--- src/rtl/output_port_arbiter.sv ---
// output_port_arbiter: round-robin packet arbiter locking one of four requesters onto a registered output
module output_port_arbiter #(
  parameter int WIDTH = 8,
  localparam int NREQ = 4
) (
  input  logic                  clk,
  input  logic                  rst_n,
  input  logic [NREQ-1:0]       in_valid,
  input  logic [NREQ-1:0]       in_last,
  input  logic [NREQ*WIDTH-1:0] in_data,
  output logic [NREQ-1:0]       in_ready,
  output logic                  out_valid,
  output logic                  out_last,
  output logic [WIDTH-1:0]      out_data,
  input  logic                  out_ready,
  output logic [1:0]            win,
  output logic                  busy
);
  typedef enum logic {IDLE, LOCKED} state_t;
  state_t state;
  logic [1:0] ptr, grant;
  logic xfer, xlast;
  logic [WIDTH-1:0] xdata;
  // first requester at or above ptr, wrapping; scanning downward lets the nearest one win
  always_comb begin
    grant = ptr;
    for (int k = NREQ - 1; k >= 0; k--)
      if (in_valid[2'(ptr + 2'(k))]) grant = 2'(ptr + 2'(k));
  end
  assign in_ready = (state == LOCKED && (!out_valid || out_ready)) ? 4'b0001 << win : '0;
  assign xfer     = |(in_valid & in_ready);
  assign xlast    = in_last[win];
  assign xdata    = in_data[win*WIDTH +: WIDTH];
  // arbitration FSM and output register; data/last hold after the flit drains
  always_ff @(posedge clk or negedge rst_n) begin
    if (!rst_n) begin
      state     <= IDLE;
      ptr       <= '0;
      win       <= '0;
      busy      <= 1'b0;
      out_valid <= 1'b0;
      out_last  <= 1'b0;
      out_data  <= '0;
    end else begin
      if (xfer) begin
        out_valid <= 1'b1;
        out_last  <= xlast;
        out_data  <= xdata;
      end else if (out_ready) out_valid <= 1'b0;
      if (state == IDLE && |in_valid) begin
        state <= LOCKED;
        busy  <= 1'b1;
        win   <= grant;
      end else if (state == LOCKED && xfer && xlast) begin
        state <= IDLE;
        busy  <= 1'b0;
        ptr   <= win + 2'd1;
      end
    end
  end
endmodule

--- config.mk ---
export PLATFORM = ihp-sg13g2
export DESIGN_NAME = output_port_arbiter
export DESIGN_NICKNAME = d
export VERILOG_FILES = /design/src/rtl/output_port_arbiter.sv
export SDC_FILE = /design/constraint.sdc
export NUM_CORES = 1
export LEC_CHECK = 0
export BUFFER_PORTS_ARGS = -buffer_cell sg13g2_buf_4
export CAP_MARGIN = 20
export CORE_MARGIN = 20
export CORE_UTILIZATION = 40
export DETAILED_ROUTE_END_ITERATION = 8
export GPL_TIMING_DRIVEN = 0
export PLACE_DENSITY = 0.81
export SETUP_SLACK_MARGIN = 0.05
export SYNTH_ARGS = -nofsm -noshare
export SYNTH_HDL_FRONTEND = slang
export SYNTH_SLANG_ARGS = --single-unit
--- constraint.sdc ---
create_clock -name clk -period 0.9 [get_ports clk]
set_input_delay 0.18 -clock clk [delete_from_list [all_inputs] [get_ports clk]]
set_output_delay 0.18 -clock clk [all_outputs]
set_load 0.05 [all_outputs]
--- ihp-sg13g2_excerpts/config.mk ---
# Excerpt of ihp-sg13g2/config.mk
# A value set with ?= is a default, which the design's own settings replace.
export DONT_USE_CELLS += \
sg13g2_lgcp_1 \
sg13g2_sighold \
sg13g2_slgcp_1 \
sg13g2_dfrbp_2
export IO_PLACER_V ?= Metal2
export IO_PLACER_H ?= Metal3
export CORE_MARGIN ?= 17.5
export PLACE_DENSITY ?= 0.65
export MIN_ROUTING_LAYER    ?= Metal2
export MAX_ROUTING_LAYER    ?= Metal5
--- ihp-sg13g2_excerpts/tech.lef ---
# Excerpt of ihp-sg13g2/lef/sg13g2_tech.lef
LAYER Metal2
  TYPE ROUTING ;
  DIRECTION VERTICAL ;
  PITCH 0.48 ;
  WIDTH 0.20 ;
END Metal2
LAYER Metal3
  TYPE ROUTING ;
  DIRECTION HORIZONTAL ;
  PITCH 0.42 ;
  WIDTH 0.20 ;
END Metal3
LAYER Metal4
  TYPE ROUTING ;
  DIRECTION VERTICAL ;
  PITCH 0.48 ;
  WIDTH 0.20 ;
END Metal4
LAYER Metal5
  TYPE ROUTING ;
  DIRECTION HORIZONTAL ;
  PITCH 0.42 ;
  WIDTH 0.20 ;
END Metal5
# Excerpt of ihp-sg13g2/lef/sg13g2_stdcell.lef
SITE CoreSite
  CLASS CORE ;
  SIZE 0.48 BY 3.78 ;
END CoreSite
--- ihp-sg13g2_excerpts/setRC.tcl ---
# Excerpt of ihp-sg13g2/setRC.tcl
# Resistance in kohm and capacitance in pF, per um of wire. Final timing uses extracted values instead.
set_layer_rc -layer Metal2 -resistance 2.53519E-03 -capacitance 1.69121E-04
set_layer_rc -layer Metal3 -resistance 1.54329E-03 -capacitance 1.82832E-04
set_layer_rc -layer Metal4 -resistance 6.31424E-04 -capacitance 1.66454E-04
set_layer_rc -layer Metal5 -resistance 6.84051E-04 -capacitance 8.57431E-05
set_wire_rc -signal -resistance 2.07259E-03 -capacitance 1.73072E-04
set_wire_rc -clock -resistance 2.48603E-03 -capacitance 1.44812E-04
--- ihp-sg13g2_excerpts/cells.lib ---
/* Parts of the Liberty data used for synthesis and timing (excerpt, values as in the source).
   Cells: for some kinds of gate, the type with the most instances after synthesis of run 1. Some
   cells of the worst setup path after layout of run 1 are included. Some of that path's arcs have
   their delay table, with only the index points near the path's slews and loads. Other cells,
   attributes and tables are omitted. */
/* ihp-sg13g2/lib/sg13g2_stdcell_typ_1p20V_25C.lib */
library (sg13g2_stdcell_typ_1p20V_25C) {
  delay_model : table_lookup;
  capacitive_load_unit (1,pf);
  leakage_power_unit : "1pW";
  time_unit : "1ns";
  voltage_unit : "1V";
  nom_temperature : 25;
  nom_voltage : 1.2;
  operating_conditions (sg13g2_stdcell_typ_1p20V_25C) {
    process : 1;
    temperature : 25;
    voltage : 1.2;
  }
  lu_table_template (TIMING_DELAY_7x7ds1) {
    variable_1 : input_net_transition;
    variable_2 : total_output_net_capacitance;
  }
  cell (sg13g2_a21o_1) {
    area : 12.7008;
    cell_leakage_power : 158.296;
    pin (X) {
      direction : "output";
      function : "((A1*A2)+B1)";
    }
    pin (A1) {
      direction : "input";
      capacitance : 0.00271758;
      rise_capacitance : 0.00270998;
      fall_capacitance : 0.00272519;
    }
    pin (A2) {
      direction : "input";
      capacitance : 0.00280734;
      rise_capacitance : 0.00285139;
      fall_capacitance : 0.00276328;
    }
    pin (B1) {
      direction : "input";
      capacitance : 0.00263163;
      rise_capacitance : 0.00269596;
      fall_capacitance : 0.00256731;
    }
  }
  cell (sg13g2_buf_16) {
    area : 45.36;
    pin (X) {
      direction : "output";
      function : "A";
      timing () {
        related_pin : "A";
        timing_sense : positive_unate;
        timing_type : combinational;
        cell_rise (TIMING_DELAY_7x7ds1) {
          index_1 ("0.0186, 0.0966");
          index_2 ("0.001, 0.3744");
          values ( \
            "0.0559696, 0.129942", \
            "0.09361, 0.168776" \
          );
        }
      }
    }
    pin (A) {
      direction : "input";
      capacitance : 0.0170499;
      rise_capacitance : 0.0173358;
      fall_capacitance : 0.016764;
    }
  }
  cell (sg13g2_buf_8) {
    area : 23.5872;
    pin (X) {
      direction : "output";
      function : "A";
      timing () {
        related_pin : "A";
        timing_sense : positive_unate;
        timing_type : combinational;
        cell_rise (TIMING_DELAY_7x7ds1) {
          index_1 ("0.0186, 0.0966, 0.174");
          index_2 ("0.001, 0.1872");
          values ( \
            "0.0558704, 0.128711", \
            "0.0936785, 0.167695", \
            "0.118276, 0.194256" \
          );
        }
      }
    }
    pin (A) {
      direction : "input";
      capacitance : 0.00856578;
      rise_capacitance : 0.00870885;
      fall_capacitance : 0.00842272;
    }
  }
  cell (sg13g2_dfrbpq_1) {
    area : 48.9888;
    cell_leakage_power : 510.516;
    pin (Q) {
      direction : "output";
      function : "IQ";
    }
    pin (CLK) {
      direction : "input";
      capacitance : 0.00276968;
      rise_capacitance : 0.00296935;
      fall_capacitance : 0.00253673;
    }
    pin (D) {
      direction : "input";
      capacitance : 0.00141962;
      rise_capacitance : 0.00140953;
      fall_capacitance : 0.00142972;
    }
    pin (RESET_B) {
      direction : "input";
      capacitance : 0.00508666;
      rise_capacitance : 0.00509659;
      fall_capacitance : 0.00507838;
    }
    ff (IQ,IQN) {
      clear : "RESET_B'";
      clocked_on : "CLK";
      next_state : "D";
    }
  }
  cell (sg13g2_dfrbpq_2) {
    area : 50.8032;
    pin (Q) {
      direction : "output";
      function : "IQ";
      timing () {
        related_pin : "CLK";
        timing_sense : non_unate;
        timing_type : rising_edge;
        cell_rise (TIMING_DELAY_7x7ds1) {
          index_1 ("0.0186, 0.0966");
          index_2 ("0.001, 0.0468");
          values ( \
            "0.167479, 0.239245", \
            "0.205028, 0.276785" \
          );
        }
      }
    }
    pin (CLK) {
      direction : "input";
      capacitance : 0.00277906;
      rise_capacitance : 0.00297907;
      fall_capacitance : 0.00254571;
    }
    pin (D) {
      direction : "input";
      capacitance : 0.00142328;
      rise_capacitance : 0.00141333;
      fall_capacitance : 0.00143324;
    }
    pin (RESET_B) {
      direction : "input";
      capacitance : 0.00513072;
      rise_capacitance : 0.00514108;
      fall_capacitance : 0.00512209;
    }
    ff (IQ,IQN) {
      clear : "RESET_B'";
      clocked_on : "CLK";
      next_state : "D";
    }
  }
  cell (sg13g2_inv_1) {
    area : 5.4432;
    cell_leakage_power : 63.0032;
    pin (Y) {
      direction : "output";
      function : "!(A)";
    }
    pin (A) {
      direction : "input";
      capacitance : 0.00286745;
      rise_capacitance : 0.0029192;
      fall_capacitance : 0.00281571;
    }
  }
  cell (sg13g2_mux4_1) {
    area : 38.1024;
    cell_leakage_power : 464.975;
    pin (X) {
      direction : "output";
      function : "(A0*(!S0*!S1))+(A1*(S0*!S1))+(A2*(!S0*S1))+(A3*(S0*S1))";
    }
    pin (A0) {
      direction : "input";
      capacitance : 0.0027824;
      rise_capacitance : 0.00282588;
      fall_capacitance : 0.00273892;
    }
    pin (A1) {
      direction : "input";
      capacitance : 0.00275974;
      rise_capacitance : 0.00280055;
      fall_capacitance : 0.00271894;
    }
    pin (A2) {
      direction : "input";
      capacitance : 0.00278105;
      rise_capacitance : 0.0028228;
      fall_capacitance : 0.0027393;
    }
    pin (A3) {
      direction : "input";
      capacitance : 0.00284281;
      rise_capacitance : 0.00288339;
      fall_capacitance : 0.00280222;
    }
    pin (S0) {
      direction : "input";
      capacitance : 0.00824878;
      rise_capacitance : 0.00983066;
      fall_capacitance : 0.0066669;
    }
    pin (S1) {
      direction : "input";
      capacitance : 0.00501805;
      rise_capacitance : 0.0050733;
      fall_capacitance : 0.0049628;
    }
  }
  cell (sg13g2_nand2_1) {
    area : 7.2576;
    cell_leakage_power : 81.2456;
    pin (Y) {
      direction : "output";
      function : "!(A*B)";
    }
    pin (A) {
      direction : "input";
      capacitance : 0.00288593;
      rise_capacitance : 0.00292764;
      fall_capacitance : 0.00284422;
    }
    pin (B) {
      direction : "input";
      capacitance : 0.00297812;
      rise_capacitance : 0.00309603;
      fall_capacitance : 0.0028602;
    }
  }
  cell (sg13g2_nand3_1) {
    area : 9.072;
    pin (Y) {
      direction : "output";
      function : "!(A*B*C)";
      timing () {
        related_pin : "B";
        timing_sense : negative_unate;
        timing_type : combinational;
        cell_fall (TIMING_DELAY_7x7ds1) {
          index_1 ("0.0186, 0.0966");
          index_2 ("0.001, 0.0234");
          values ( \
            "0.0533148, 0.188643", \
            "0.0793009, 0.223065" \
          );
        }
      }
    }
    pin (A) {
      direction : "input";
      capacitance : 0.00287977;
      rise_capacitance : 0.00291574;
      fall_capacitance : 0.0028438;
    }
    pin (B) {
      direction : "input";
      capacitance : 0.00300949;
      rise_capacitance : 0.00311491;
      fall_capacitance : 0.00290407;
    }
    pin (C) {
      direction : "input";
      capacitance : 0.00297917;
      rise_capacitance : 0.00310025;
      fall_capacitance : 0.00285809;
    }
  }
  cell (sg13g2_nor2_2) {
    area : 10.8864;
    pin (Y) {
      direction : "output";
      function : "!(A+B)";
      timing () {
        related_pin : "A";
        timing_sense : negative_unate;
        timing_type : combinational;
        cell_rise (TIMING_DELAY_7x7ds1) {
          index_1 ("0.174, 0.3294, 0.6408");
          index_2 ("0.001, 0.0234");
          values ( \
            "0.0745904, 0.16073", \
            "0.0886413, 0.198483", \
            "0.103554, 0.253653" \
          );
        }
      }
    }
    pin (A) {
      direction : "input";
      capacitance : 0.00580332;
      rise_capacitance : 0.0057576;
      fall_capacitance : 0.00584904;
    }
    pin (B) {
      direction : "input";
      capacitance : 0.00560432;
      rise_capacitance : 0.00575112;
      fall_capacitance : 0.00545751;
    }
  }
}
# Word level (Yosys, flattened, before mapping)
# Index checks and enable logic that the tools add are counted.
# word_totals
register_bits	15
rom_bits	0
mem_bits_rw	0
memories	0
out_inout_bits	17
input_bits	43
latch_bits	0
# classes
n_shift	2
n_bitwise	3
reduce_logical	11
div_mod_pow	0
n_mux	19
n_mul	0
order_cmp	5
add_sub_neg	4
eq_ne	0
# op_table
operator	count
$shiftx A32 B6 Y8	1
$lt A2 B3 Y1 const B	5
$bmux W1 S2	5
$mux W1	9
$mux W2	4
$reduce_or A4 Y1	2
$add A2 B1 Y2 const B	2
$add A2 B2 Y2 const B	2
$and A4 B4 Y4	1
$logic_and A1 B1 Y1	4
$mux W4	1
$reduce_bool A2 Y1	2
$shl A1 B2 Y4 const A	1
$not A1 Y1	2
$reduce_and A2 Y1	1
$logic_not A1 Y1	1
$logic_or A1 B1 Y1	1

# Logic depth before layout (Yosys ltp)
# Gate-level depths: netlist of run 1.
# depth
depth_word	10
depth_mapped	6

# Least setup slack after synthesis of run 1
# OpenSTA, ideal clock, no wires.
# synth_path
kind	reg2out
start	register win[1]
end	output in_ready[2]
arrival_time_ns	1.288
path_stages_with_launch	5
slack_ns	-0.568
path_cell_list	dfrbpq_1 > buf_8 > buf_1 > inv_1 > nor3_1
# synth_via
elab_chain_cells	2
# synth_lines
element	line_no	rtl
start, declared	16	output logic [1:0] win,
start signal, assigned	53	win <= grant;
$shl A1 B2 Y4	30	assign in_ready = (state == LOCKED && (!out_valid || out_ready)) ? 4'b0001 << win : '0;
$mux W4	30	
end, declared	11	output logic [NREQ-1:0] in_ready,
# Every way passes these cells.

# Worst setup path in the final report of run 1
# layout_path
start	register win[0]
end	output in_ready[1]
# The elaborated chain is that of the path after synthesis.

# Cells and area after synthesis of run 1, for the excerpt's cell types
# synth_cells_by_type
cell	count	total_area_um2
dfrbpq_1	15	734.8
mux4_1	10	381.0
nand2_1	6	43.5
a21o_1	5	63.5
inv_1	5	27.2
nand3_1	3	27.2
buf_8	1	23.6
types not in the excerpt (17)	38	451.7
total	83	1752.7

# Slew, load and delay along the final worst setup path of run 1
# With extracted wires. A load is pins plus wire; the timer also models wire resistance, so a delay can differ from the table's value at that load.
# layout_path_start
kind	reg2out
launch_clock_arrival_ns	0.1993
# layout_path_arcs
cell	arc	edges	input_wire_delay_ns	in_slew_ns	fanout	output_load_pF	arc_delay_ns	t_out_ns
dfrbpq_2	CLK->Q	rise->rise	0.0000	0.0584	2	0.0135	0.2061	0.4055
buf_8	A->X	rise->rise	0.0001	0.0408	3	0.0278	0.0771	0.4827
buf_16	A->X	rise->rise	0.0002	0.0276	2	0.0241	0.0648	0.5478
buf_16	A->X	rise->rise	0.0004	0.0203	3	0.0161	0.0598	0.6079
nand3_1	B->Y	rise->fall	0.0003	0.0181	2	0.0188	0.1602	0.7685
nor2_2	A->Y	fall->rise	0.0003	0.1768	1	0.0135	0.1230	0.8918
buf_8	A->X	rise->rise	0.0003	0.0864	1	0.0560	0.1100	1.0021
# layout_capture
arrival_time_ns	1.0032
required_time_ns	0.7200
slack_ns	-0.2832

==> flow_summary.ini, run 1 <==
[status]
status = finished, violations left
violations = negative setup slack

[final_layout]
postLayoutCoreUtil = 0.787
fill_cells = 148
diodes = 0
nNetsFinal = 212
layout-drive-gt1-share = 0.515
area_growth_pct = 78.7

[yosys]
yosysUniqueCellTypes = 24
synth_seq_area_share = 0.419
syn-num-nets = 126
syn_area_per_cell_um2 = 21.1
synth_area_um2 = 1750
ys_ff_latch = 15
synthCells = 83
yosys_warnings = 1

[sta]
finalHoldViolCount = 0
max_slew_margin = 0.893
drv_fanout = 0
whs_ns = 0.265
setup_viol = 17
worst_slack_ns = -0.283
finalSetupTns_ns = -3.11
rsz0062_at_grt = true
fin_crit_ns = 1.18
drv_slew = 0
fin_crit_sh = 1.31
worstMarginPinSlew_ns = 0.269
worst_clock_skew_ns = 0.00743
fmax_mhz = 845

[placed_design]
place_ws_ns = -0.363
dp.final_hpwl_um = 4220
finalWeightedCongestion = 0.537
portBuffers = 59

[critical_path]
arrival_ns = 1.00
startpoint = win[0]
path_class = reg -> out
cp_max_fo = 3
cp.required_ns = 0.72
cp-end-kind = primary output
reg2reg_from = win[0]
critPathLaunchType = register

[grt]
grt_pass1_wl_um = 8160
grt_pass1_vias = 1038
grt_overflow = 0
antenna_found_initial = 0
grt_max_degree = 9
grtUsageTotal = 0.0712

[drt]
wl_metal2_um = 3030
highest_layer = Metal4
vias_per_cell = 5.85
wl_per_cell_um = 33.4
drt_iter0_markers = 77
vias = 988
dr.pass1.iters = 4
route.metal3.wl_um = 2500
ant_nets = 0
wirelength_um = 5640
drcViolationCount = 0
route.metal4.wl_um = 108

[min_path]
hp-class = in -> reg
hp-start = out_ready

[clocking]
cts_sinks = 15
htreeDepth = 2
clkLatencyLatePin_ns = 0.20
cts_root_buf = buf_2
cts_buffers = 5
clk_path_buf_depth = 2
cts.clk_slew.worst_paths_ns = 0.06
cts_tree = done

[power_and_ir_drop]
vdd_drop_max_mv = 19.8
p_per_area_nw_per_um2 = 1640
p_leak_nw = 91.7
p_total_mw = 5.13

[floorplanning]
dieArea_um2 = 11300
io_pins = 60
well_tap_count = 0
placementRows = 16
die_y_um = 106
start_util = 0.441
core-area_um2 = 3980
dieWidth_um = 106

[flow_run]
drv_cap = 0
[path summary, 6_finish.rpt]
check                              end  slack [ns]  cells past startpoint
setup / recovery           in_ready[1]       -0.28                      6
hold / removal               out_valid        0.26                      3
setup reg to reg           out_data[2]       -0.21                      7
hold reg to reg               out_last        0.30                      2
max in group asynchronous  out_data[3]        0.42                      2
min in group asynchronous  out_data[5]        0.40                      2
[layout by cell type, fill, tap and decap left out]
cell type / n
nand2_2: 1
mux4_1: 10
buf_16: 5
buf_8: 8
mux2_1: 10
nor2_1: 2
buf_1: 16
or2_1: 1
dfrbpq_1: 10
nand2_1: 5
nand3b_1: 1
and2_1: 1
buf_2: 6
a22oi_1: 1
inv_8: 1
nor2b_2: 1
dfrbpq_2: 5
nand2b_1: 1
nand2b_2: 1
a21oi_1: 3
nor2_2: 2
nor3_2: 2
o21ai_1: 3
a21o_1: 5
buf_4: 55
nor2b_1: 3
xor2_1: 1
inv_1: 5
nand3_1: 3
a221oi_1: 1
[logic make-up after synthesis]
| kind of cell | synth area share |
|---|---|
| compound gates | 0.0818 |
| xor+xnor | 0.00828 |
| buf+inv | 0.0507 |
| flops | 0.419 |
| mux | 0.321 |
| simple gates | 0.119 |
[through the flow]
| step | instance area [um^2] | instances |
|---|---|---|
| 5_1_grt | 3130 | 169 |
| 4_1_cts | 3050 | 167 |
| 3_3_place_gp | 2700 | 142 |
| 2_1_floorplan | 1840 | 83 |
| 6_report | 3130 | 169 |
| 3_5_place_dp | 2730 | 147 |
[sequential cells by signal, summed over array words and instances (netlist names)]
register and flops:
out_data 8, ptr 2, win 2, out_last 1
out_valid 1, state 1
[power by group]
group	internal (mW)	switching (mW)
sequential	1.39	0.154
combinational	1.85	1.43
clock	0.126	0.183
total	3.37	1.76
[synth_stat cells, drive strengths merged]
master,count,share of area
mux2,10,0.10
nor3,2,0.010
a21oi,3,0.016
or2,1,0.0052
buf,5,0.035
inv,5,0.016
nand2,6,0.025
nand2b,2,0.013
a21o,5,0.036
a22oi,1,0.0062
nand3b,1,0.0072
a221oi,1,0.0083
nand3,3,0.016
o21ai,3,0.016
xor2,1,0.0083
mux4,10,0.22
dfrbpq,15,0.42
and2,1,0.0052
nor2,4,0.017
nor2b,4,0.021
[repair_timing]
item,CTS,global route
pin swaps,5,2
setup endpoints to repair,18,18
hold buffers,0,0
setup buffers,13,3
resized for setup,19,9
hold endpoints to repair,0,0
[critical path, stage by stage (launching register included)]
cell,delay (ns)
dfrbpq_2,0.21
buf_8,0.08
buf_16,0.06
buf_16,0.06
nand3_1,0.16
nor2_2,0.12
buf_8,0.11
[routing by layer]
layer	vias up	global-route usage
Metal4	0	0
Metal5	-	0
Metal1	500	-
Metal2	463	0.188
Metal3	25	0.107
[area by class of cell]
class | instances | area [um^2] | area share
Inverter | 5 | 39.9 | 0.0127
Clock inverter | 1 | 5.44 | 0.00174
Sequential cell | 15 | 744 | 0.238
Buffer | 5 | 152 | 0.0487
Timing Repair Buffer | 79 | 1180 | 0.377
Multi-Input combinational cell | 58 | 958 | 0.306
Clock buffer | 6 | 52.6 | 0.0168
(Power assumes the default switching activity.)
==> run 2, diff against run 1 <==
Settings changed: CORE_MARGIN 20 to not set.
==> run 2 against run 1 <==
The flow still finishes with violations (negative setup slack). First-iteration DRC count rose by 30%. Sequential share of layout area fell by 0.26 points. Worst setup slack about the same. Hold slack improved by 0.010 ns. Clock power fell by 5%. Utilization shrank 4.0 points. Critical path depth up 1. Non-clock buffer count rose by 4. Highest routed layer unchanged.
==> flow_summary.ini, run 2 (synthesized netlist as in run 1, its figures left out) <==
[grt]
antenna_found_initial = 0
grt_max_degree = 9
grt_overflow = 0
grt_pass1_vias = 1050
grtUsageTotal = 0.0736
grt_pass1_wl_um = 8010

[drt]
ant_nets = 0
wl_metal2_um = 3030
wirelength_um = 5430
drcViolationCount = 0
dr.pass1.iters = 4
route.metal4.wl_um = 134
drt_iter0_markers = 100
vias_per_cell = 5.76
vias = 997
route.metal3.wl_um = 2270
wl_per_cell_um = 31.4

[final_layout]
mostFrequentLayoutCells = buf_4 (56), buf_1 (19), dfrbpq_1 (11)
layout-drive-gt1-share = 0.491
top_register = out_data
postLayoutCoreUtil = 0.748
area_growth_pct = 80.2
fill_cells = 176
diodes = 0
final_common_cell = buf_4
nNetsFinal = 216
largest_reg_flops = 8
reg_top3 = out_data: 8 flops, ptr: 2 flops, win: 2 flops
instances_no_fill = 173

[critical_path]
crit_buf_inv = 6
critPathLaunchType = register
cpMostUsedCell = buf_16
critical_path.top_delay_family = buffers and inverters
cp.required_ns = 0.72
slowest_stage = dfrbpq_2
reg2reg_slack_ns = -0.15
arrival_ns = 1.00
path_class = reg -> out
cp-end-kind = primary output
path_cells = buf_8, buf_16, buf_16, buf_2, buf_16, nor3_2, buf_8
slowest_delay_ns = 0.20
cp_max_fo = 4

[placed_design]
placed_cells = 147
place_ws_ns = -0.327
dp.final_hpwl_um = 3890
finalWeightedCongestion = 0.567
portBuffers = 59

[floorplanning]
dieArea_um2 = 10200
die_y_um = 101
io_pins = 60
dieWidth_um = 101
placementRows = 17
core-area_um2 = 4230
well_tap_count = 0
start_util = 0.415

[min_path]
hp-class = in -> reg

[power_and_ir_drop]
p_per_area_nw_per_um2 = 1630
vdd_drop_max_mv = 7.33
p_leak_nw = 105
p_total_mw = 5.13

[sta]
rsz0062_at_grt = true
worst_clock_skew_ns = 0.0130
setup_viol = 17
worst_slack_ns = -0.283
finalHoldViolCount = 0
worstMarginPinSlew_ns = 0.244
whs_ns = 0.275
fin_crit_sh = 1.31
max_slew_margin = 0.903
drv_slew = 0
drv_fanout = 0
fmax_mhz = 845
fin_crit_ns = 1.18

[clocking]
hold_buffers = 0
clkLatencyLatePin_ns = 0.19
cts.clk_slew.worst_paths_ns = 0.05
htreeDepth = 2
clk_path_buf_depth = 2
cts_tree = done
cts_sinks = 15
cts_root_buf = buf_2
cts_buffers = 5

[flow_run]
drv_cap = 0

[status]
violations = negative setup slack
status = finished, violations left
[run 2: metrics by stage]
stage	cell area (um^2)	setup TNS, ns
3_3_place_gp	2700	-1.12
5_1_grt	3160	-3.90
2_1_floorplan	1840	-2.03
6_report	3160	-2.57
3_5_place_dp	2730	-4.02
4_1_cts	3110	-2.20
[run 2: area by class of cell]
class                           count  area, um^2  share of cell area
Clock buffer                        6        52.6              0.0167
Inverter                            5        32.7              0.0103
Clock inverter                      1        5.44             0.00172
Timing Repair Buffer               83        1220               0.387
Buffer                              5         152              0.0482
Multi-Input combinational cell     58         951               0.301
Sequential cell                    15         742               0.235
[run 2: power breakdown]
part           switching, mW  internal (mW)
combinational           1.42           1.88
clock                  0.169          0.126
sequential             0.158           1.38
total                   1.75           3.39
[run 2: timing repair]
item                                    4_1_cts  5_1_grt
gates resized for setup                      21        3
pin swaps                                     4        1
gates cloned                                  0        0
endpoints found under the setup margin       18       18
setup buffers                                18        1
[run 2: final timing paths]
path | to | startpoint | cells after the start
setup / recovery | in_ready[0] | win[0] | 7
setup reg to reg | out_data[3] | win[0] | 7
min in group asynchronous | out_data[0] | rst_n | 2
max in group asynchronous | out_data[4] | rst_n | 3
hold / removal | out_valid | out_ready | 3
hold reg to reg | out_data[4] | out_data[4] | 1
[run 2: layer usage]
layer	GRT usage	vias up	share of wire
Metal1	-	507	-
Metal2	0.196	469	0.56
Metal3	0.110	21	0.42
Metal4	0	0	0.025
Metal5	0	-	0
[run 2: worst min-delay path, stage by stage]
cell	delay (ns)
buf_4	0.06
nand2b_1	0.11
nand2_1	0.07
==> run 3, diff against run 2 <==
--- a/constraint.sdc
+++ b/constraint.sdc
@@ -3,2 +3,2 @@
 set_output_delay 0.18 -clock clk [all_outputs]
-set_load 0.05 [all_outputs]
+set_load 0.005 [all_outputs]
==> run 3 against run 2 <==
The run still ends with negative setup slack unresolved. Sequential share of layout area up 0.75 points. Count of clock-buffer cells in the layout up 1. Via count up 0.50%. Critical path type unchanged. Critical endpoint is now in_ready[1]. Largest cell class unchanged.
==> flow_summary.ini, run 3 (synthesized netlist as in run 1, its figures left out) <==
[status]
status = finished, violations left
violations = negative setup slack

[power_and_ir_drop]
vdd_drop_max_mv = 7.53
p_leak_nw = 109
power.switching_mw = 1.14
power_frac_clock = 0.072
seqPwrFrac = 0.354
p_per_area_nw_per_um2 = 1420
switching_share = 0.263
power.internal_mw = 3.20
power_frac_comb = 0.574

[final_layout]
fill_cells = 174
layout-drive-gt1-share = 0.491
instances_no_fill = 171
largest_reg_flops = 8
reg_top3 = out_data: 8 flops, ptr: 2 flops, win: 2 flops
final_common_cell = buf_4
diodes = 0
mostFrequentLayoutCells = buf_4 (61), buf_1 (18), dfrbpq_1 (12)
area_growth_pct = 74.2
design_area_um2 = 3050
top_register = out_data
nNetsFinal = 213

[floorplanning]
placementRows = 17
dieWidth_um = 101
io_pins = 60
well_tap_count = 0
dieArea_um2 = 10200
start_util = 0.415
die_y_um = 101
core-area_um2 = 4230

[drt]
vias = 1002
drt_iter0_markers = 105
wl_metal2_um = 2720
wl_per_cell_um = 32.0
vias_per_cell = 5.86
drcViolationCount = 0
ant_nets = 0
route.metal3.wl_um = 2500
dr.pass1.iters = 4
wirelength_um = 5470
route.metal4.wl_um = 246

[grt]
antenna_found_initial = 0
grt_pass1_vias = 1057
grt_pass1_wl_um = 8240
grt_max_degree = 9
grt_overflow = 0
grtUsageTotal = 0.0746

[sta]
worst_slack_ns = -0.224
max_slew_margin = 0.905
finalHoldViolCount = 0
drv_fanout = 0
worstMarginPinSlew_ns = 0.238
rsz0062_at_grt = true
fmax_mhz = 890
setup_viol = 17
fin_crit_sh = 1.25
fin_crit_ns = 1.12
worst_clock_skew_ns = 0.0101
drv_slew = 0

[min_path]
hp-start = out_ready
hp-class = in -> reg

[critical_path]
cp-end-kind = primary output
path_class = reg -> out
cp.required_ns = 0.72
slowest_delay_ns = 0.20
path_cells = buf_8, buf_16, buf_16, nand3_1, nor2_1, buf_4
startpoint = win[0]
critPathLaunchType = register
slowest_stage = dfrbpq_2
reg2reg_from = win[0]
cp_max_fo = 4
cpMostUsedCell = buf_16
arrival_ns = 0.94

[flow_run]
drv_cap = 0

[placed_design]
finalWeightedCongestion = 0.597
placed_cells = 147
dp.final_hpwl_um = 4000
place_area_um2 = 2650
portBuffers = 59

[clocking]
clkLatencyLatePin_ns = 0.19
clk_path_buf_depth = 2
cts_tree = done
cts_root_buf = buf_2
cts_buffers = 5
cts.clk_slew.worst_paths_ns = 0.06
cts_sinks = 15
htreeDepth = 2
-- run 3: metrics by stage --
| stage | setup WS (ns) | TNS, ns | hold WS, ns | total power [mW] | utilization |
|---|---|---|---|---|---|
| 6_report | -0.224 | -2.48 | 0.248 | 4.34 | 0.723 |
| 5_1_grt | -0.283 | -3.43 | 0.244 | 4.57 | 0.723 |
| 4_1_cts | -0.185 | -2.31 | 0.260 | 4.15 | 0.700 |
| 3_5_place_dp | -0.322 | -3.87 | 0.289 | 3.41 | 0.627 |
| 3_3_place_gp | -0.106 | -1.30 | 0.281 | 3.33 | 0.619 |
| 2_1_floorplan | -0.0413 | -0.424 | 0.274 | 2.64 | - |
-- run 3: cell type report --
class | count | area, um^2 | share of cell area
multi-input combinational | 58 | 956 | 0.313
inverter | 5 | 29.0 | 0.00951
clock buffer | 7 | 59.9 | 0.0196
clock inverter | 1 | 5.44 | 0.00178
sequential | 15 | 740 | 0.242
buffer | 5 | 152 | 0.0499
timing repair buffer | 80 | 1110 | 0.364
-- run 3: path summary, 6_finish.rpt --
| path | endpoint | slack, ns | cells past startpoint |
|---|---|---|---|
| max in group asynchronous | ptr[0] | 0.43 | 2 |
| setup reg to reg | out_data[2] | -0.16 | 7 |
| hold reg to reg | out_last | 0.30 | 2 |
| hold / removal | out_valid | 0.25 | 3 |
| min in group asynchronous | out_data[6] | 0.44 | 2 |
| setup / recovery | in_ready[1] | -0.22 | 6 |
-- run 3: critical path, delay by kind of cell, from the launching register on --
kind                   cells  cell delay, ns
buffers and inverters      4            0.33
and+or+nand+nor            2            0.23
DFF                        1            0.20
-- run 3: routing by layer --
| layer | part of all wire | vias to the layer above | GRT usage |
|---|---|---|---|
| Metal2 | 0.50 | 470 | 0.192 |
| Metal4 | 0.045 | 2 | 0.00614 |
| Metal1 | - | 501 | - |
| Metal3 | 0.46 | 29 | 0.112 |
| Metal5 | 0.00037 | - | 0 |
-- run 3: power by group through the flow --
stage          registers (mW)  clock network [mW]  logic (mW)
2_1_floorplan            1.50                   0        1.14
3_3_place_gp             1.52                   0        1.81
4_1_cts                  1.52               0.305        2.32
5_1_grt                  1.56               0.347        2.66
3_5_place_dp             1.53                   0        1.88
6_report                 1.54               0.312        2.49
-- run 3: repair_timing --
action,CTS,global route
pin swaps,2,3
gates resized for setup,20,7
hold buffers,0,0
setup buffers,12,4
setup endpoints to repair,19,19
hold endpoints to repair,0,0
